The PDK used here is IHP SG13G2 with a modified .lib file: the timing, capacitance and power values were changed, while the .lef, .gds and wire RC files are unchanged. All results below are for the modified .lib, and differ from what the original PDK gives.

[src/rtl/force_pkt_tx_buffer.sv]
// force_pkt_tx_buffer: egress FIFO between the cell-to-destination mapper and the ring router.
//
// Buffers force packets in a first-word-fall-through FIFO. Packets addressed to the local
// cell (HOME_CELL_ID) are discarded with a one-cycle self_drop pulse. A small FSM tracks
// the iteration: IDLE -> ACTIVE on the first accept, -> DRAIN once the last writeback is
// accepted, -> DONE when the FIFO has fully emptied, -> IDLE after one idle input cycle.
//
// Parameters:
//   HOME_CELL_ID  node ID of the local cell (self-address detection)
//   DEPTH         FIFO entries, power of 2, >= 2
//
// Ports:
//   clk, rst       clock, asynchronous active-high reset
//   pkt_in         packet from the mapper; pkt_in_valid / pkt_in_ready handshake
//   last_wb        marks pkt_in as the final writeback of the iteration
//   pkt_out        head packet to the router; pkt_out_valid / pkt_out_ready handshake
//   occupancy      number of stored entries (0..DEPTH)
//   self_drop      one-cycle pulse after a self-addressed packet is discarded
//   tx_done        high while in DONE
//   sent_count     (FORCE_PKT_TX_STATS_EN only) saturating count of transfers
//   drop_count     (FORCE_PKT_TX_STATS_EN only) saturating count of self drops
//
// Build option: define FORCE_PKT_TX_STATS_EN to add the sent_count/drop_count outputs.

package force_pkt_pkg;
    typedef struct packed {
        logic [7:0]  dest_id;
        logic [15:0] particle_id;
        logic [31:0] force_val;
    } packet_t;
endpackage

module force_pkt_tx_buffer
    import force_pkt_pkg::*;
#(
    parameter int unsigned HOME_CELL_ID = 0,
    parameter int unsigned DEPTH        = 8
) (
    input  logic                   clk,
    input  logic                   rst,
    input  packet_t                pkt_in,
    input  logic                   pkt_in_valid,
    output logic                   pkt_in_ready,
    input  logic                   last_wb,
    output packet_t                pkt_out,
    output logic                   pkt_out_valid,
    input  logic                   pkt_out_ready,
    output logic [$clog2(DEPTH):0] occupancy,
    output logic                   self_drop,
    output logic                   tx_done
`ifdef FORCE_PKT_TX_STATS_EN
    ,
    output logic [31:0]            sent_count,
    output logic [15:0]            drop_count
`endif
);

    localparam int unsigned PtrW = $clog2(DEPTH);
    localparam int unsigned OccW = PtrW + 1;
    localparam logic [7:0]  HomeId = 8'(HOME_CELL_ID);

    typedef enum logic [1:0] {StIdle, StActive, StDrain, StDone} state_e;

    state_e            state_q, state_d;
    logic [PtrW-1:0]   wr_ptr_q, rd_ptr_q;
    logic [OccW-1:0]   occ_q, occ_d;
    logic              valid_q;
    logic              init_q;   // holds pkt_in_ready low until the first edge after reset
    logic              drop_q;
    packet_t           mem [DEPTH];

    logic full, accept, is_self, store, drop, xfer;

    always_comb begin
        full         = (occ_q == OccW'(DEPTH));
        pkt_in_ready = init_q && !full && (state_q != StDone);
        accept       = pkt_in_valid && pkt_in_ready;
        is_self      = (pkt_in.dest_id == HomeId);
        store        = accept && !is_self;
        drop         = accept && is_self;
        xfer         = valid_q && pkt_out_ready;
        occ_d        = occ_q + OccW'(store) - OccW'(xfer);
    end

    // Next-state logic and FSM outputs.
    always_comb begin
        state_d = state_q;
        tx_done = 1'b0;
        unique case (state_q)
            StIdle: begin
                if (accept) state_d = last_wb ? StDrain : StActive;
            end
            StActive: begin
                if (accept && last_wb) state_d = StDrain;
            end
            StDrain: begin
                // Done once nothing will remain stored after this edge; covers a dropped
                // last packet or an already-empty FIFO.
                if (occ_d == '0) state_d = StDone;
            end
            StDone: begin
                tx_done = 1'b1;
                if (!pkt_in_valid) state_d = StIdle;
            end
            default: state_d = StIdle;
        endcase
    end

    always_ff @(posedge clk or posedge rst) begin
        if (rst) begin
            state_q  <= StIdle;
            wr_ptr_q <= '0;
            rd_ptr_q <= '0;
            occ_q    <= '0;
            valid_q  <= 1'b0;
            init_q   <= 1'b0;
            drop_q   <= 1'b0;
        end else begin
            state_q  <= state_d;
            wr_ptr_q <= wr_ptr_q + PtrW'(store);
            rd_ptr_q <= rd_ptr_q + PtrW'(xfer);
            occ_q    <= occ_d;
            valid_q  <= (occ_d != '0);
            init_q   <= 1'b1;
            drop_q   <= drop;
        end
    end

    // Storage needs no reset: nothing is visible unless valid_q is set.
    always_ff @(posedge clk) begin
        if (store) mem[wr_ptr_q] <= pkt_in;
    end

    // Head entry is held in registers, so pkt_out is stable while stalled.
    assign pkt_out       = valid_q ? mem[rd_ptr_q] : '0;
    assign pkt_out_valid = valid_q;
    assign occupancy     = occ_q;
    assign self_drop     = drop_q;

`ifdef FORCE_PKT_TX_STATS_EN
    logic [31:0] sent_q;
    logic [15:0] drop_cnt_q;

    always_ff @(posedge clk or posedge rst) begin
        if (rst) begin
            sent_q     <= '0;
            drop_cnt_q <= '0;
        end else begin
            if (xfer && (sent_q != '1))     sent_q     <= sent_q + 32'd1;
            if (drop && (drop_cnt_q != '1)) drop_cnt_q <= drop_cnt_q + 16'd1;
        end
    end

    assign sent_count = sent_q;
    assign drop_count = drop_cnt_q;
`endif

endmodule

[config.mk]
export PLATFORM = ihp-sg13g2
export DESIGN_NAME = force_pkt_tx_buffer
export DESIGN_NICKNAME = d
export VERILOG_FILES = /design/src/rtl/force_pkt_tx_buffer.sv
export SDC_FILE = /design/constraint.sdc
export NUM_CORES = 1
export LEC_CHECK = 0
export ABC_AREA = 0
export BUFFER_PORTS_ARGS = -buffer_cell sg13g2_buf_2
export CORE_MARGIN = 22
export CORE_UTILIZATION = 54
export CTS_CLUSTER_DIAMETER = 50
export DETAILED_ROUTE_END_ITERATION = 16
export LIB_FILES = /design/modified/sg13g2_stdcell_typ_1p20V_25C.lib
export MAX_ROUTING_LAYER = Metal4
export PLACE_DENSITY = 0.84
export SLEW_MARGIN = 25
export SYNTH_ARGS = -nofsm -noshare
export SYNTH_HDL_FRONTEND = slang
export SYNTH_SLANG_ARGS = --single-unit
export TNS_END_PERCENT = 100
[constraint.sdc]
create_clock -name clk -period 2.3 [get_ports clk]
set_clock_uncertainty 0.1 [all_clocks]
set_input_delay 0.46 -clock clk [delete_from_list [all_inputs] [get_ports clk]]
set_output_delay 0.46 -clock clk [all_outputs]
set_load 0.05 [all_outputs]
[ihp-sg13g2_excerpts/config.mk]
# Excerpt of ihp-sg13g2/config.mk
# The design's config.mk overrides what is set with ?=.
export DONT_USE_CELLS += \
sg13g2_lgcp_1 \
sg13g2_sighold \
sg13g2_slgcp_1 \
sg13g2_dfrbp_2
export MIN_ROUTING_LAYER    ?= Metal2
export MAX_ROUTING_LAYER    ?= Metal5
[ihp-sg13g2_excerpts/tech.lef]
# Excerpt of ihp-sg13g2/lef/sg13g2_tech.lef
LAYER Metal1
  TYPE ROUTING ;
  DIRECTION HORIZONTAL ;
  PITCH 0.42 ;
  WIDTH 0.16 ;
END Metal1
LAYER Metal2
  TYPE ROUTING ;
  DIRECTION VERTICAL ;
  PITCH 0.48 ;
  WIDTH 0.20 ;
END Metal2
LAYER Metal3
  TYPE ROUTING ;
  DIRECTION HORIZONTAL ;
  PITCH 0.42 ;
  WIDTH 0.20 ;
END Metal3
LAYER Metal4
  TYPE ROUTING ;
  DIRECTION VERTICAL ;
  PITCH 0.48 ;
  WIDTH 0.20 ;
END Metal4
LAYER Metal5
  TYPE ROUTING ;
  DIRECTION HORIZONTAL ;
  PITCH 0.42 ;
  WIDTH 0.20 ;
END Metal5
# Excerpt of ihp-sg13g2/lef/sg13g2_stdcell.lef
SITE CoreSite
  CLASS CORE ;
  SIZE 0.48 BY 3.78 ;
END CoreSite
[ihp-sg13g2_excerpts/setRC.tcl]
# Excerpt of ihp-sg13g2/setRC.tcl
# kohm/um and pF/um, for estimates until the routed wires are extracted.
set_layer_rc -layer Metal2 -resistance 2.53519E-03 -capacitance 1.69121E-04
set_layer_rc -layer Metal3 -resistance 1.54329E-03 -capacitance 1.82832E-04
set_layer_rc -layer Metal4 -resistance 6.31424E-04 -capacitance 1.66454E-04
set_layer_rc -layer Metal5 -resistance 6.84051E-04 -capacitance 8.57431E-05
set_wire_rc -signal -resistance 2.07259E-03 -capacitance 1.73072E-04
set_wire_rc -clock -resistance 2.48603E-03 -capacitance 1.44812E-04
[ihp-sg13g2_excerpts/modified/cells.lib]
/* Modified .lib (not the original IHP SG13G2 values) */
/* An excerpt, not the whole library; the values are the modified ones that the flow read. Cells:
   for some kinds of gate, the type with the most total area after synthesis of run 1. It also
   covers part of the worst setup path after synthesis of run 1. Delay tables are given for some
   arcs of that path, cut to the rows and columns near its slews and loads. Where several tables fit
   an arc's edges, the slowest sets its delay; tables that set no delay on this path are left out.
   Further tables are examples, with their first few index points only. Other cells, attributes and
   tables are omitted. */
/* /design/modified/sg13g2_stdcell_typ_1p20V_25C.lib (modified) */
library (sg13g2_stdcell_typ_1p20V_25C) {
  delay_model : table_lookup;
  capacitive_load_unit (1,pf);
  leakage_power_unit : "1pW";
  time_unit : "1ns";
  voltage_unit : "1V";
  nom_voltage : 1.2;
  power_lut_template (POWER_7x7ds1) {
    variable_1 : input_transition_time;
    variable_2 : total_output_net_capacitance;
  }
  lu_table_template (TIMING_DELAY_7x7ds1) {
    variable_1 : input_net_transition;
    variable_2 : total_output_net_capacitance;
  }
  power_lut_template (passive_POWER_7x1ds1) {
    variable_1 : input_transition_time;
  }
  cell (sg13g2_a21oi_1) {
    area : 9.072;
    cell_leakage_power : 117.911;
    pin (Y) {
      direction : "output";
      function : "!((A1*A2)+B1)";
      timing () {
        related_pin : "A1";
        timing_sense : negative_unate;
        timing_type : combinational;
        cell_rise (TIMING_DELAY_7x7ds1) {
          index_1 ("0.0186, 0.0966");
          index_2 ("0.001, 0.0234, 0.039");
          values ( \
            "0.0464411, 0.176916, 0.266049", \
            "0.0719213, 0.20905, 0.298603" \
          );
        }
      }
    }
    pin (A1) {
      direction : "input";
      capacitance : 0.00352629;
      rise_capacitance : 0.00349353;
      fall_capacitance : 0.00355905;
    }
    pin (A2) {
      direction : "input";
      capacitance : 0.0035679;
      rise_capacitance : 0.00362211;
      fall_capacitance : 0.0035137;
    }
    pin (B1) {
      direction : "input";
      capacitance : 0.0033676;
      rise_capacitance : 0.0034501;
      fall_capacitance : 0.00328511;
    }
  }
  cell (sg13g2_and2_1) {
    area : 9.072;
    cell_leakage_power : 169.26;
    pin (X) {
      direction : "output";
      function : "(A*B)";
      timing () {
        related_pin : "B";
        timing_sense : positive_unate;
        timing_type : combinational;
        cell_fall (TIMING_DELAY_7x7ds1) {
          index_1 ("0.0186, 0.0966");
          index_2 ("0.039, 0.0648, 0.108");
          values ( \
            "0.195863, 0.269704, 0.392524", \
            "0.243474, 0.317245, 0.44032" \
          );
        }
      }
    }
    pin (A) {
      direction : "input";
      capacitance : 0.00277139;
      rise_capacitance : 0.00277336;
      fall_capacitance : 0.00276941;
    }
    pin (B) {
      direction : "input";
      capacitance : 0.00276437;
      rise_capacitance : 0.00282256;
      fall_capacitance : 0.00270619;
    }
  }
  cell (sg13g2_buf_1) {
    area : 7.2576;
    pin (X) {
      direction : "output";
      function : "A";
      timing () {
        related_pin : "A";
        timing_sense : positive_unate;
        timing_type : combinational;
        cell_rise (TIMING_DELAY_7x7ds1) {
          index_1 ("0.0186, 0.0966");
          index_2 ("0.0648, 0.108");
          values ( \
            "0.31853, 0.484337", \
            "0.365272, 0.531333" \
          );
        }
      }
    }
    pin (A) {
      direction : "input";
      capacitance : 0.00196915;
      rise_capacitance : 0.00199468;
      fall_capacitance : 0.00194362;
    }
  }
  cell (sg13g2_buf_16) {
    area : 45.36;
    cell_leakage_power : 1468.51;
    pin (X) {
      direction : "output";
      function : "A";
      internal_power () {
        related_pin : "A";
        rise_power (POWER_7x7ds1) {
          index_1 ("0.0186, 0.0966, 0.174");
          index_2 ("0.001, 0.3744, 0.624");
          values ( \
            "0.0820372, 0.0912938, 0.0919108", \
            "0.0807472, 0.0871721, 0.0893043", \
            "0.0820613, 0.085764, 0.0864023" \
          );
        }
      }
    }
    pin (A) {
      direction : "input";
      capacitance : 0.0148334;
      rise_capacitance : 0.0150821;
      fall_capacitance : 0.0145847;
    }
  }
  cell (sg13g2_buf_4) {
    area : 14.5152;
    pin (X) {
      direction : "output";
      function : "A";
      timing () {
        related_pin : "A";
        timing_sense : positive_unate;
        timing_type : combinational;
        cell_rise (TIMING_DELAY_7x7ds1) {
          index_1 ("0.0186, 0.0966");
          index_2 ("0.001, 0.0936");
          values ( \
            "0.0977905, 0.202131", \
            "0.155336, 0.261309" \
          );
        }
      }
    }
    pin (A) {
      direction : "input";
      capacitance : 0.00322087;
      rise_capacitance : 0.0033575;
      fall_capacitance : 0.00308425;
    }
  }
  cell (sg13g2_dfrbpq_1) {
    area : 48.9888;
    cell_leakage_power : 439.044;
    pin (Q) {
      direction : "output";
      function : "IQ";
      timing () {
        related_pin : "CLK";
        timing_sense : non_unate;
        timing_type : rising_edge;
        cell_rise (TIMING_DELAY_7x7ds1) {
          index_1 ("0.0186, 0.0966");
          index_2 ("0.001, 0.0234");
          values ( \
            "0.261041, 0.369999", \
            "0.323785, 0.433702" \
          );
        }
      }
    }
    pin (CLK) {
      direction : "input";
      capacitance : 0.0025758;
      rise_capacitance : 0.0027615;
      fall_capacitance : 0.00235916;
      internal_power () {
        rise_power (passive_POWER_7x1ds1) {
          index_1 ("0.0186, 0.0966");
          values ( \
            "0.00894791, 0.00863501" \
          );
        }
      }
    }
    pin (D) {
      direction : "input";
      capacitance : 0.00132025;
      rise_capacitance : 0.00131086;
      fall_capacitance : 0.00132964;
    }
    pin (RESET_B) {
      direction : "input";
      capacitance : 0.00473059;
      rise_capacitance : 0.00473983;
      fall_capacitance : 0.00472289;
    }
    ff (IQ,IQN) {
      clear : "RESET_B'";
      clocked_on : "CLK";
      next_state : "D";
    }
  }
  cell (sg13g2_inv_1) {
    area : 5.4432;
    cell_leakage_power : 52.2927;
    pin (Y) {
      direction : "output";
      function : "!(A)";
      timing () {
        related_pin : "A";
        timing_sense : negative_unate;
        timing_type : combinational;
        cell_rise (TIMING_DELAY_7x7ds1) {
          index_1 ("0.0186, 0.0966, 0.174");
          index_2 ("0.001, 0.0234");
          values ( \
            "0.0220042, 0.0908397", \
            "0.0426217, 0.136296", \
            "0.0529215, 0.172302" \
          );
        }
      }
    }
    pin (A) {
      direction : "input";
      capacitance : 0.0029248;
      rise_capacitance : 0.00297758;
      fall_capacitance : 0.00287202;
    }
  }
  cell (sg13g2_mux2_1) {
    area : 18.144;
    cell_leakage_power : 224.168;
    pin (X) {
      direction : "output";
      function : "(!S*A0)+(S*A1)";
      internal_power () {
        related_pin : "S";
        rise_power (POWER_7x7ds1) {
          index_1 ("0.0186, 0.0966");
          index_2 ("0.001, 0.0234, 0.039");
          values ( \
            "0.0103475, 0.0107814, 0.0108128", \
            "0.0102434, 0.0106553, 0.0107218" \
          );
        }
      }
    }
    pin (A0) {
      direction : "input";
      capacitance : 0.0030308;
      rise_capacitance : 0.00307708;
      fall_capacitance : 0.00298451;
    }
    pin (A1) {
      direction : "input";
      capacitance : 0.00314422;
      rise_capacitance : 0.00319032;
      fall_capacitance : 0.00309813;
    }
    pin (S) {
      direction : "input";
      capacitance : 0.00550484;
      rise_capacitance : 0.00555528;
      fall_capacitance : 0.00545439;
    }
  }
  cell (sg13g2_mux4_1) {
    area : 38.1024;
    pin (X) {
      direction : "output";
      function : "(A0*(!S0*!S1))+(A1*(S0*!S1))+(A2*(!S0*S1))+(A3*(S0*S1))";
      timing () {
        related_pin : "S0";
        timing_sense : negative_unate;
        timing_type : combinational;
        when : "(A2 * !A3 * S1)";
        cell_fall (TIMING_DELAY_7x7ds1) {
          index_1 ("0.3294, 0.6408");
          index_2 ("0.001, 0.0234, 0.039");
          values ( \
            "0.445272, 0.566058, 0.625659", \
            "0.528554, 0.649741, 0.709144" \
          );
        }
      }
    }
    pin (A0) {
      direction : "input";
      capacitance : 0.00303282;
      rise_capacitance : 0.00308021;
      fall_capacitance : 0.00298542;
    }
    pin (A1) {
      direction : "input";
      capacitance : 0.00300812;
      rise_capacitance : 0.0030526;
      fall_capacitance : 0.00296364;
    }
    pin (A2) {
      direction : "input";
      capacitance : 0.00303134;
      rise_capacitance : 0.00307685;
      fall_capacitance : 0.00298584;
    }
    pin (A3) {
      direction : "input";
      capacitance : 0.00309866;
      rise_capacitance : 0.0031429;
      fall_capacitance : 0.00305442;
    }
    pin (S0) {
      direction : "input";
      capacitance : 0.00899117;
      rise_capacitance : 0.0107154;
      fall_capacitance : 0.00726692;
    }
    pin (S1) {
      direction : "input";
      capacitance : 0.00546967;
      rise_capacitance : 0.0055299;
      fall_capacitance : 0.00540945;
    }
  }
  cell (sg13g2_nand2_1) {
    area : 7.2576;
    cell_leakage_power : 90.9951;
    pin (Y) {
      direction : "output";
      function : "!(A*B)";
      timing () {
        related_pin : "A";
        timing_sense : negative_unate;
        timing_type : combinational;
        cell_rise (TIMING_DELAY_7x7ds1) {
          index_1 ("0.0186, 0.0966, 0.174");
          index_2 ("0.001, 0.0234, 0.039");
          values ( \
            "0.0224908, 0.0859917, 0.128795", \
            "0.0432685, 0.128218, 0.172548", \
            "0.0536375, 0.161675, 0.2113" \
          );
        }
      }
    }
    pin (A) {
      direction : "input";
      capacitance : 0.0026262;
      rise_capacitance : 0.00266415;
      fall_capacitance : 0.00258824;
    }
    pin (B) {
      direction : "input";
      capacitance : 0.00271009;
      rise_capacitance : 0.00281739;
      fall_capacitance : 0.00260278;
    }
  }
  cell (sg13g2_nor4_1) {
    area : 10.8864;
    cell_leakage_power : 81.8047;
    pin (Y) {
      direction : "output";
      function : "!(A+B+C+D)";
      timing () {
        related_pin : "A";
        timing_sense : negative_unate;
        timing_type : combinational;
        cell_rise (TIMING_DELAY_7x7ds1) {
          index_1 ("0.0186, 0.0966, 0.174");
          index_2 ("0.001, 0.0234");
          values ( \
            "0.114711, 0.378776", \
            "0.139749, 0.404586", \
            "0.156432, 0.423702" \
          );
        }
      }
    }
    pin (A) {
      direction : "input";
      capacitance : 0.00334516;
      rise_capacitance : 0.00330669;
      fall_capacitance : 0.00338362;
    }
    pin (B) {
      direction : "input";
      capacitance : 0.00336336;
      rise_capacitance : 0.00335313;
      fall_capacitance : 0.00337357;
    }
    pin (C) {
      direction : "input";
      capacitance : 0.00332901;
      rise_capacitance : 0.00334451;
      fall_capacitance : 0.0033135;
    }
    pin (D) {
      direction : "input";
      capacitance : 0.0031725;
      rise_capacitance : 0.0032754;
      fall_capacitance : 0.00306962;
    }
  }
  cell (sg13g2_o21ai_1) {
    area : 9.072;
    cell_leakage_power : 120.308;
    pin (Y) {
      direction : "output";
      function : "!((A1+A2)*B1)";
      timing () {
        related_pin : "A1";
        timing_sense : negative_unate;
        timing_type : combinational;
        cell_rise (TIMING_DELAY_7x7ds1) {
          index_1 ("0.0186, 0.0966");
          index_2 ("0.001, 0.0234");
          values ( \
            "0.0795414, 0.266116", \
            "0.113464, 0.304678" \
          );
        }
      }
    }
    pin (A1) {
      direction : "input";
      capacitance : 0.00360756;
      rise_capacitance : 0.00370667;
      fall_capacitance : 0.00350844;
    }
    pin (A2) {
      direction : "input";
      capacitance : 0.00357444;
      rise_capacitance : 0.00377447;
      fall_capacitance : 0.00337442;
    }
    pin (B1) {
      direction : "input";
      capacitance : 0.0034343;
      rise_capacitance : 0.00353059;
      fall_capacitance : 0.00333801;
    }
  }
  cell (sg13g2_or4_1) {
    area : 14.5152;
    cell_leakage_power : 74.4654;
    pin (X) {
      direction : "output";
      function : "(A+B+C+D)";
      timing () {
        related_pin : "A";
        timing_sense : positive_unate;
        timing_type : combinational;
        cell_rise (TIMING_DELAY_7x7ds1) {
          index_1 ("0.0186, 0.0966, 0.174");
          index_2 ("0.001, 0.0234");
          values ( \
            "0.102, 0.207158", \
            "0.167051, 0.271978", \
            "0.212002, 0.318794" \
          );
        }
      }
    }
    pin (A) {
      direction : "input";
      capacitance : 0.00331245;
      rise_capacitance : 0.00332931;
      fall_capacitance : 0.00329559;
    }
    pin (B) {
      direction : "input";
      capacitance : 0.00319635;
      rise_capacitance : 0.00324128;
      fall_capacitance : 0.00315144;
    }
    pin (C) {
      direction : "input";
      capacitance : 0.00315442;
      rise_capacitance : 0.00321967;
      fall_capacitance : 0.00308918;
    }
    pin (D) {
      direction : "input";
      capacitance : 0.00304933;
      rise_capacitance : 0.00318281;
      fall_capacitance : 0.00291585;
    }
  }
  cell (sg13g2_tiehi) {
    area : 7.2576;
    cell_leakage_power : 42.9689;
    pin (L_HI) {
      direction : "output";
      function : "1";
    }
  }
  cell (sg13g2_xnor2_1) {
    area : 14.5152;
    cell_leakage_power : 130.494;
    pin (Y) {
      direction : "output";
      function : "!(A^B)";
      timing () {
        related_pin : "A";
        timing_sense : non_unate;
        timing_type : combinational;
        cell_rise (TIMING_DELAY_7x7ds1) {
          index_1 ("0.0186, 0.0966, 0.174");
          index_2 ("0.001, 0.0234");
          values ( \
            "0.0636434, 0.218106", \
            "0.0958672, 0.255742", \
            "0.115885, 0.288249" \
          );
        }
      }
    }
    pin (A) {
      direction : "input";
      capacitance : 0.0062964;
      rise_capacitance : 0.00633358;
      fall_capacitance : 0.00625923;
    }
    pin (B) {
      direction : "input";
      capacitance : 0.00569891;
      rise_capacitance : 0.00572276;
      fall_capacitance : 0.00567505;
    }
  }
}
(results with the modified .lib)
The excerpt's cells in the synthesized netlist of run 1:

Instances and area
* dfrbpq_1: number 463, area 22681.8 um^2
* mux2_1: number 504, area 9144.6 um^2
* mux4_1: number 112, area 4267.5 um^2
* buf_16: number 32, area 1451.5 um^2
* and2_1: number 60, area 544.3 um^2
* buf_1: number 75, area 544.3 um^2
* buf_4: number 18, area 261.3 um^2
* xnor2_1: number 11, area 159.7 um^2
* or4_1: number 4, area 58.1 um^2
* a21oi_1: number 5, area 45.4 um^2
* nand2_1: number 6, area 43.5 um^2
* nor4_1: number 4, area 43.5 um^2
* inv_1: number 6, area 32.7 um^2
* o21ai_1: number 1, area 9.1 um^2
* tiehi: number 1, area 7.3 um^2
* other types (13): number 71, area 1037.8 um^2
* total: number 1373, area 40332.2 um^2

Worst setup path after synthesis of run 1, arc by arc:

OpenSTA, ideal clock, no wires.

* path kind: register to output
* clock arrival at the launching flip-flop: 0.0000 ns

Arcs
* dfrbpq_1: timing arc CLK to Q, edges rise to rise, input transition 0.0000 ns, fanout 1, load 0.0034 pF, arc delay 0.2575 ns, arrival at the output 0.2575 ns
* buf_4: timing arc A to X, edges rise to rise, input transition 0.0438 ns, fanout 7, load 0.0156 pF, arc delay 0.1329 ns, arrival at the output 0.3904 ns
* buf_1: timing arc A to X, edges rise to rise, input transition 0.0469 ns, fanout 10, load 0.1072 pF, arc delay 0.4981 ns, arrival at the output 0.8885 ns
* mux4_1: timing arc S0 to X, edges rise to fall, input transition 0.6095 ns, fanout 1, load 0.0030 pF, arc delay 0.5309 ns, arrival at the output 1.4194 ns
* mux2_1: timing arc A0 to X, edges fall to fall, input transition 0.0782 ns, fanout 1, load 0.0027 pF, arc delay 0.1906 ns, arrival at the output 1.6100 ns
* and2_1: timing arc B to X, edges fall to fall, input transition 0.0534 ns, fanout 1, load 0.0500 pF, arc delay 0.2486 ns, arrival at the output 1.8586 ns

* data arrival time: 1.8586 ns
* data required time: 1.7400 ns
* setup slack: -0.1186 ns

(results with the modified .lib)
==> results of run 1 <==
-- metrics by stage --
stage,hold WS (ps),worst slack [ps]
after floorplan,402,-89.4
after CTS,6.18,-646
after global placement,413,-480
final,62.8,-700
after detailed placement,422,-545
after global routing,16.2,-819
-- worst reg2reg max path, stage by stage (launching register included) --
cell	delay [ps]
sg13g2_dfrbpq_2	300
sg13g2_nor2b_2	90
sg13g2_a221oi_1	210
sg13g2_buf_2	200
sg13g2_buf_1	110
sg13g2_and2_2	200
sg13g2_nand4_1	200
sg13g2_buf_1	180
sg13g2_buf_8	140
sg13g2_buf_16	130
sg13g2_buf_16	120
sg13g2_mux2_1	220
-- where the power goes --
group / internal, mW / switching [mW]
Sequential: 12.9 / 1.65
Combinational: 9.95 / 6.21
Clock: 7.37 / 2.70
Total: 30.2 / 10.6
-- state kept, by name (all words and copies together), names as in the netlist --
signal,flops
rd_ptr_q,3
wr_ptr_q,3
occupancy,4
pkt_out_valid,1
self_drop,1
state_q,2
init_q,1
mem,448
-- layout make-up --
class | count | share of cell area
repair buffers | 436 | 0.176
multi-input cells | 735 | 0.265
inverters | 6 | 0.000591
clock inverters | 25 | 0.00322
tie cells | 449 | 0.0590
clock buffers | 109 | 0.0856
flip-flops and latches | 463 | 0.411
-- worst max-delay path by stage --
stage                  from          end  slack [ps]  cells past startpoint
5_1_grt         rd_ptr_q[2]  pkt_out[24]        -820                      7
6_report        rd_ptr_q[2]  pkt_out[26]        -700                      7
4_1_cts         rd_ptr_q[2]   pkt_out[4]        -650                      7
3_5_place_dp   pkt_in_valid   mem[7][32]        -540                      9
2_1_floorplan   rd_ptr_q[2]  pkt_out[26]         -90                      6
3_3_place_gp   pkt_in_valid    mem[7][5]        -480                      9
-- logic make-up after synthesis --
group,count (synthesis),share of synthesized area
AO/OA/AOI/OAI,11,0.00297
XOR/XNOR,11,0.00396
buffers and inverters,174,0.0751
flip-flops,463,0.562
multiplexers,616,0.333
other,1,0.000180
AND/OR/NAND/NOR,97,0.0229
-- routing by layer --
metal,share of wire,GRT usage,vias to the layer above
Metal5,0,-,-
Metal4,0.041,0.00269,0
Metal3,0.37,0.137,420
Metal2,0.59,0.251,6863
Metal1,-,-,6737
-- cells in the mapped netlist, drive strengths merged, types with 4 or more instances --
cell,count,area (µm²)
mux2,504,9140
xnor2,11,160
nand2,7,54.4
or4,4,58.1
dfrbpq,463,22700
a21oi,5,45.4
mux4,112,4270
and2,60,544
nor4,4,43.5
nand3,4,36.3
buf,168,3000
inv,6,32.7
nand4,4,43.5
nor2,5,36.3
-- what timing repair did --
item,4_1_cts,5_1_grt
setup buffers,19,42
endpoints found under the setup margin,452,468
pin swaps,13,2
hold buffers,0,0
gates cloned,0,0
resized for setup,299,313
==> qor.json, run 1 <==
{
  "initial_core_util": {"value": 0.543},
  "die_width": {"value": 317, "unit": "µm"},
  "synth_cell_types": {"value": 28},
  "worstHoldPathCells": {"value": 3},
  "worstHoldPathType": {"value": "input port to flop"},
  "min_delay_worst_endpoint": {"value": "state_q[1]"},
  "maxSlewViolCount": {"value": 0},
  "setup_repair_after_global_routing_missed_its_margin": {"value": "true"},
  "final_net_count": {"value": 2240},
  "area_overhead_vs_synth": {"value": 37.0, "unit": "%"},
  "detailed_place_hpwl": {"value": 50900, "unit": "µm"},
  "synth_sequential_area_ratio": {"value": 0.562},
  "detail-route-antenna-nets": {"value": 0},
  "failed_checks": {"value": "fanout limit, setup timing"},
  "multiInputGateArea": {"value": 14600, "unit": "µm²"},
  "clk_transition_reported_paths": {"value": 30, "unit": "ps"},
  "synth_area_per_cell": {"value": 29.4, "unit": "µm²"},
  "timing.critical_path.fanout_max": {"value": 5},
  "via_count": {"value": 14000},
  "max_clock_freq": {"value": 333, "unit": "MHz"},
  "num-fill-cells": {"value": 2424},
  "report.final.setup_viol": {"value": 178},
  "critPathKind": {"value": "flop to output pin"},
  "metal3WireLength": {"value": 31800, "unit": "µm"},
  "htree_levels": {"value": 4},
  "diodes": {"value": 0},
  "regArea": {"value": 22700, "unit": "µm²"},
  "outcome": {"value": "finished, violations left"},
  "grt_overflow": {"value": 0},
  "io-pin-count": {"value": 125},
  "drv_cap": {"value": 0},
  "register_bit_count_reported_by_yosys": {"value": 463},
  "worst-slew-pin-transition": {"value": 385, "unit": "ps"},
  "r2r_cells": {"value": 11},
  "power.leakage": {"value": 1560, "unit": "nW"},
  "worst-r2r-setup-slack": {"value": -90, "unit": "ps"},
  "placed_cells_incl_taps": {"value": 2031},
  "global_route_usage_over_all_layers": {"value": 0.131},
  "reg2reg_from": {"value": "occupancy[3]"},
  "report.final.hold_viol_count": {"value": 0},
  "crit_buf_inv": {"value": 4},
  "wl_on_metal2": {"value": 51700, "unit": "µm"},
  "post-route-cell-area": {"value": 55200, "unit": "µm²"},
  "synth_ff_type": {"value": "sg13g2_dfrbpq_1"},
  "cpLargestDelayFamily": {"value": "multiplexers"},
  "power.density_cell_area": {"value": 738, "unit": "nW/µm²"},
  "worst_path_largest_cell_delay": {"value": 440, "unit": "ps"},
  "drt_wl_total": {"value": 87100, "unit": "µm"},
  "worst_rel_slew_slack": {"value": 0.847},
  "critical_path_required": {"value": 1740, "unit": "ps"},
  "first_global_vias": {"value": 14200},
  "final.setup.tns": {"value": -34600, "unit": "ps"},
  "routed_wire_length_per_instance": {"value": 39.2, "unit": "µm"},
  "timing.rr.end": {"value": "mem[7][51]"},
  "final_critical_path_setup_slack": {"value": -700, "unit": "ps"},
  "cts-root-buf": {"value": "sg13g2_buf_8"},
  "irDropWorstVdd": {"value": 22800, "unit": "µV"},
  "worst_skew_pair.late_latency": {"value": 560, "unit": "ps"},
  "finalCritPeriodShare": {"value": 1.30},
  "grt_start_max_net_pins": {"value": 17},
  "cpMaxStageDelayCell": {"value": "sg13g2_dfrbpq_2"},
  "crit_chain": {"value": "buf_1 > buf_8 > buf_16 > mux4_1 > mux2_2 > and2_1 > buf_4"},
  "wire_length_of_the_first_global_routing_pass": {"value": 112000, "unit": "µm"},
  "inserted_tap_cell_count": {"value": 0},
  "tritoncts_clock_tree": {"value": "done"},
  "critical_path.startpoint_type": {"value": "flop"},
  "syn_inst": {"value": 1373},
  "port_buffers": {"value": 124},
  "place_area": {"value": 43800, "unit": "µm²"},
  "fin_total_pwr": {"value": 40.7, "unit": "mW"},
  "worstHoldStart": {"value": "last_wb"},
  "cts.sink_count": {"value": 463},
  "placeableCoreArea": {"value": 74300, "unit": "µm²"},
  "die-height": {"value": 317, "unit": "µm"},
  "cts_max_path_buffers": {"value": 3},
  "yosys_warnings": {"value": 1},
  "cp.arrival": {"value": 2440, "unit": "ps"},
  "instances_no_fill": {"value": 2223},
  "placement_rows": {"value": 72},
  "period_needed": {"value": 3000, "unit": "ps"},
  "final_util": {"value": 0.743},
  "metal4_wirelength": {"value": 3610, "unit": "µm"},
  "drc": {"value": 0},
  "finalWeightedCongestion": {"value": 0.628},
  "dr.pass1.iters": {"value": 5},
  "synth_area": {"value": 40300, "unit": "µm²"},
  "commonest_non_fill_non_tap_cell_in_the_layout": {"value": "sg13g2_mux2_1"},
  "setup.worst_path.end_class": {"value": "output pin"},
  "layout_common_cells": {"value": "sg13g2_mux2_1, sg13g2_dfrbpq_1, sg13g2_tiehi, sg13g2_buf_16, sg13g2_mux4_1"},
  "design.die.area": {"value": 101000, "unit": "µm²"},
  "drive_gt1_frac": {"value": 0.218},
  "drt_iter0_markers": {"value": 886},
  "grt_antenna_before_repair": {"value": 0},
  "vias_per_cell": {"value": 6.31},
  "drv_fanout": {"value": 1},
  "cts_made_buffers": {"value": 88}
}
Power figures use the tool's default switching activity.
==> run 2, diff against run 1 <==
--- a/config.mk
+++ b/config.mk
@@ -14,6 +14,7 @@
 export LIB_FILES = /design/modified/sg13g2_stdcell_typ_1p20V_25C.lib
 export MAX_ROUTING_LAYER = Metal4
 export PLACE_DENSITY = 0.84
+export SETUP_SLACK_MARGIN = 0.02
 export SLEW_MARGIN = 25
 export SYNTH_ARGS = -nofsm -noshare
 export SYNTH_HDL_FRONTEND = slang
(results with the modified .lib)
==> qor.json, run 2 (synthesized netlist as in run 1, its figures left out) <==
{
  "period_needed": {"value": 2990, "unit": "ps", "change": "-12.0 ps"},
  "initial_core_util": {"value": 0.543, "change": "unchanged"},
  "reg2reg_from": {"value": "occupancy[3]"},
  "drv_cap": {"value": 0, "change": "unchanged"},
  "cpMaxStageDelayCell": {"value": "sg13g2_dfrbpq_2"},
  "wire_length_of_the_first_global_routing_pass": {"value": 113000, "unit": "µm", "change": "+1.0%"},
  "maxSlewViolCount": {"value": 0, "change": "unchanged"},
  "timing.critical_path.fanout_max": {"value": 8, "change": "+3"},
  "critical_path_required": {"value": 1740, "unit": "ps", "change": "about the same"},
  "finalWeightedCongestion": {"value": 0.628, "change": "unchanged"},
  "largest_reg_flops": {"value": 448, "change": "unchanged"},
  "drt_wl_total": {"value": 86600, "unit": "µm", "change": "-0.58%"},
  "seqPwrFrac": {"value": 0.358, "change": "+0.002"},
  "io-pin-count": {"value": 125, "change": "unchanged"},
  "detailed_place_hpwl": {"value": 50900, "unit": "µm", "change": "unchanged"},
  "placement_rows": {"value": 72, "change": "unchanged"},
  "max_clock_freq": {"value": 335, "unit": "MHz", "change": "+0.40%"},
  "report.final.hold_viol_count": {"value": 0, "change": "unchanged"},
  "num-fill-cells": {"value": 2445, "change": "+0.87%"},
  "worst_path_most_repeated_cell": {"value": "sg13g2_buf_8"},
  "first_global_vias": {"value": 14400, "change": "+1.2%"},
  "max_flop_register": {"value": "mem"},
  "worst_skew_pair.late_latency": {"value": 570, "unit": "ps", "change": "about the same"},
  "placeableCoreArea": {"value": 74300, "unit": "µm²", "change": "unchanged"},
  "grt_antenna_before_repair": {"value": 0, "change": "unchanged"},
  "cts_made_buffers": {"value": 88, "change": "unchanged"},
  "tritoncts_clock_tree": {"value": "done"},
  "cts-hold-fix-buffers": {"value": 0, "change": "unchanged"},
  "htree_levels": {"value": 4, "change": "unchanged"},
  "clk_transition_reported_paths": {"value": 30, "unit": "ps", "change": "about the same"},
  "outcome": {"value": "finished, violations left"},
  "global_route_usage_over_all_layers": {"value": 0.132, "change": "+0.00138"},
  "critPathKind": {"value": "flop to output pin"},
  "setup.worst_path.end_class": {"value": "output pin"},
  "drt_iter0_markers": {"value": 816, "change": "-7.9%"},
  "critical_path.startpoint_type": {"value": "flop"},
  "dr.pass1.iters": {"value": 5, "change": "unchanged"},
  "worstHoldPathCells": {"value": 3, "change": "unchanged"},
  "routed_wire_length_per_instance": {"value": 39.0, "unit": "µm", "change": "-0.54%"},
  "area_overhead_vs_synth": {"value": 37.0, "unit": "%", "change": "about the same"},
  "final_critical_path_setup_slack": {"value": -688, "unit": "ps", "change": "+12.0 ps"},
  "reported_net_switching_power": {"value": 10.5, "unit": "mW", "change": "-0.28%"},
  "pwr-share-clk": {"value": 0.248, "change": "about the same"},
  "drive_gt1_frac": {"value": 0.218, "change": "-0.000352"},
  "cp.arrival": {"value": 2430, "unit": "ps", "change": "about the same"},
  "report.final.setup_viol": {"value": 217, "change": "+22%"},
  "p_comb_frac": {"value": 0.394, "change": "-0.002"},
  "setup_repair_after_global_routing_missed_its_margin": {"value": "true"},
  "die_width": {"value": 317, "unit": "µm", "change": "unchanged"},
  "grt_overflow": {"value": 0, "change": "unchanged"},
  "worst_path_largest_cell_delay": {"value": 440, "unit": "ps", "change": "about the same"},
  "worst-r2r-setup-slack": {"value": -90, "unit": "ps", "change": "about the same"},
  "cts.sink_count": {"value": 463, "change": "unchanged"},
  "r2r_cells": {"value": 11, "change": "unchanged"},
  "drc": {"value": 0, "change": "unchanged"},
  "worstHoldPathType": {"value": "input port to flop"},
  "via_count": {"value": 13900, "change": "-0.59%"},
  "power.density_cell_area": {"value": 735, "unit": "nW/µm²", "change": "-0.39%"},
  "grt_start_max_net_pins": {"value": 17, "change": "unchanged"},
  "finalCritPeriodShare": {"value": 1.30, "change": "-0.00521"},
  "failed_checks": {"value": "fanout limit, setup timing"},
  "cts_max_path_buffers": {"value": 3, "change": "unchanged"},
  "drv_fanout": {"value": 1, "change": "unchanged"},
  "fin_total_pwr": {"value": 40.6, "unit": "mW", "change": "-0.33%"},
  "cp-endpoint": {"value": "pkt_out[35]"},
  "vias_per_cell": {"value": 6.27, "change": "-0.55%"},
  "die-height": {"value": 317, "unit": "µm", "change": "unchanged"},
  "detail-route-antenna-nets": {"value": 0, "change": "unchanged"},
  "timing.rr.end": {"value": "mem[1][11]"},
  "power.internal": {"value": 30.1, "unit": "mW", "change": "-0.35%"},
  "worst-slew-pin-transition": {"value": 378, "unit": "ps", "change": "-6.62 ps"},
  "diodes": {"value": 0, "change": "unchanged"},
  "final_net_count": {"value": 2239, "change": "-0.045%"},
  "worst_rel_slew_slack": {"value": 0.849, "change": "+0.00264"},
  "crit_chain": {"value": "buf_8 > buf_16 > buf_1 > mux4_1 > mux2_1 > and2_1 > buf_8"},
  "design.die.area": {"value": 101000, "unit": "µm²", "change": "unchanged"},
  "commonest_non_fill_non_tap_cell_in_the_layout": {"value": "sg13g2_mux2_1"},
  "cts-root-buf": {"value": "sg13g2_buf_8"},
  "port_buffers": {"value": 124, "change": "unchanged"},
  "irDropWorstVdd": {"value": 11300, "unit": "µV", "change": "-51%"},
  "critPathLaunch": {"value": "rd_ptr_q[2]"},
  "layout_common_cells": {"value": "sg13g2_mux2_1, sg13g2_dfrbpq_1, sg13g2_tiehi, sg13g2_buf_16, sg13g2_mux4_1"},
  "inserted_tap_cell_count": {"value": 0, "change": "unchanged"},
  "power.share.switching": {"value": 0.259, "change": "about the same"},
  "power.leakage": {"value": 1560, "unit": "nW", "change": "-0.17%"},
  "final.setup.tns": {"value": -34600, "unit": "ps", "change": "-0.100 ps"}
}
## run 2: stage by stage
step	util	hold slack [ps]	setup slack [ps]	instance area [µm²]	cells
3_3_place_gp	0.589	413	-480	43800	2031
6_report	0.744	60.7	-688	55300	2222
3_5_place_dp	0.589	422	-545	43800	2031
4_1_cts	0.691	6.18	-646	51300	2187
5_1_grt	0.744	21.9	-806	55300	2222
2_1_floorplan	-	402	-89.4	43600	1821
## run 2: critical path, delay by kind of cell (launching register included)
family,cells,cell delay (ps)
simple gates,1,140
flops,1,440
buf+inv,4,650
mux,2,630
## run 2: how the worst min path moves through the flow
stage	start	endpoint	slack (ps)
floorplan	mem[4][15]	mem[4][15]	400
global placement	wr_ptr_q[2]	wr_ptr_q[2]	410
detailed placement	mem[0][24]	mem[0][24]	420
CTS	last_wb	state_q[1]	6
global route	last_wb	state_q[1]	20
finish	last_wb	state_q[1]	60
## run 2: cell type report
| cell class | count | area, µm² | share of cell area |
|---|---|---|---|
| clock inverters | 25 | 178 | 0.00322 |
| tie cells | 449 | 3260 | 0.0590 |
| multi-input cells | 735 | 14600 | 0.265 |
| clock buffers | 109 | 4730 | 0.0855 |
| repair buffers | 435 | 9740 | 0.176 |
| inverters | 6 | 32.7 | 0.000591 |
| flip-flops and latches | 463 | 22700 | 0.411 |
## run 2: per-layer routing
| metal | global-route usage | up-vias | routed length [µm] |
|---|---|---|---|
| Metal4 | 0.00618 | 0 | 3820 |
| Metal2 | 0.250 | 6777 | 51200 |
| Metal5 | - | - | 0 |
| Metal3 | 0.138 | 429 | 31500 |
| Metal1 | - | 6731 | - |
## run 2: power by group through the flow
stage / Sequential, mW / Combinational (mW) / Clock (mW)
after floorplan: 13.8 / 9.89 / 0
after global placement: 14.2 / 11.9 / 0
after detailed placement: 14.4 / 12.1 / 0
after CTS: 14.3 / 14.8 / 10.0
after global routing: 14.8 / 16.7 / 10.4
final: 14.5 / 16.0 / 10.1
## run 2: repair_timing
action / CTS / global route
endpoints found under the setup margin: 463 / 465
gates resized for setup: 322 / 290
setup buffers: 23 / 37
cloned: 0 / 0
pin swaps: 13 / 3
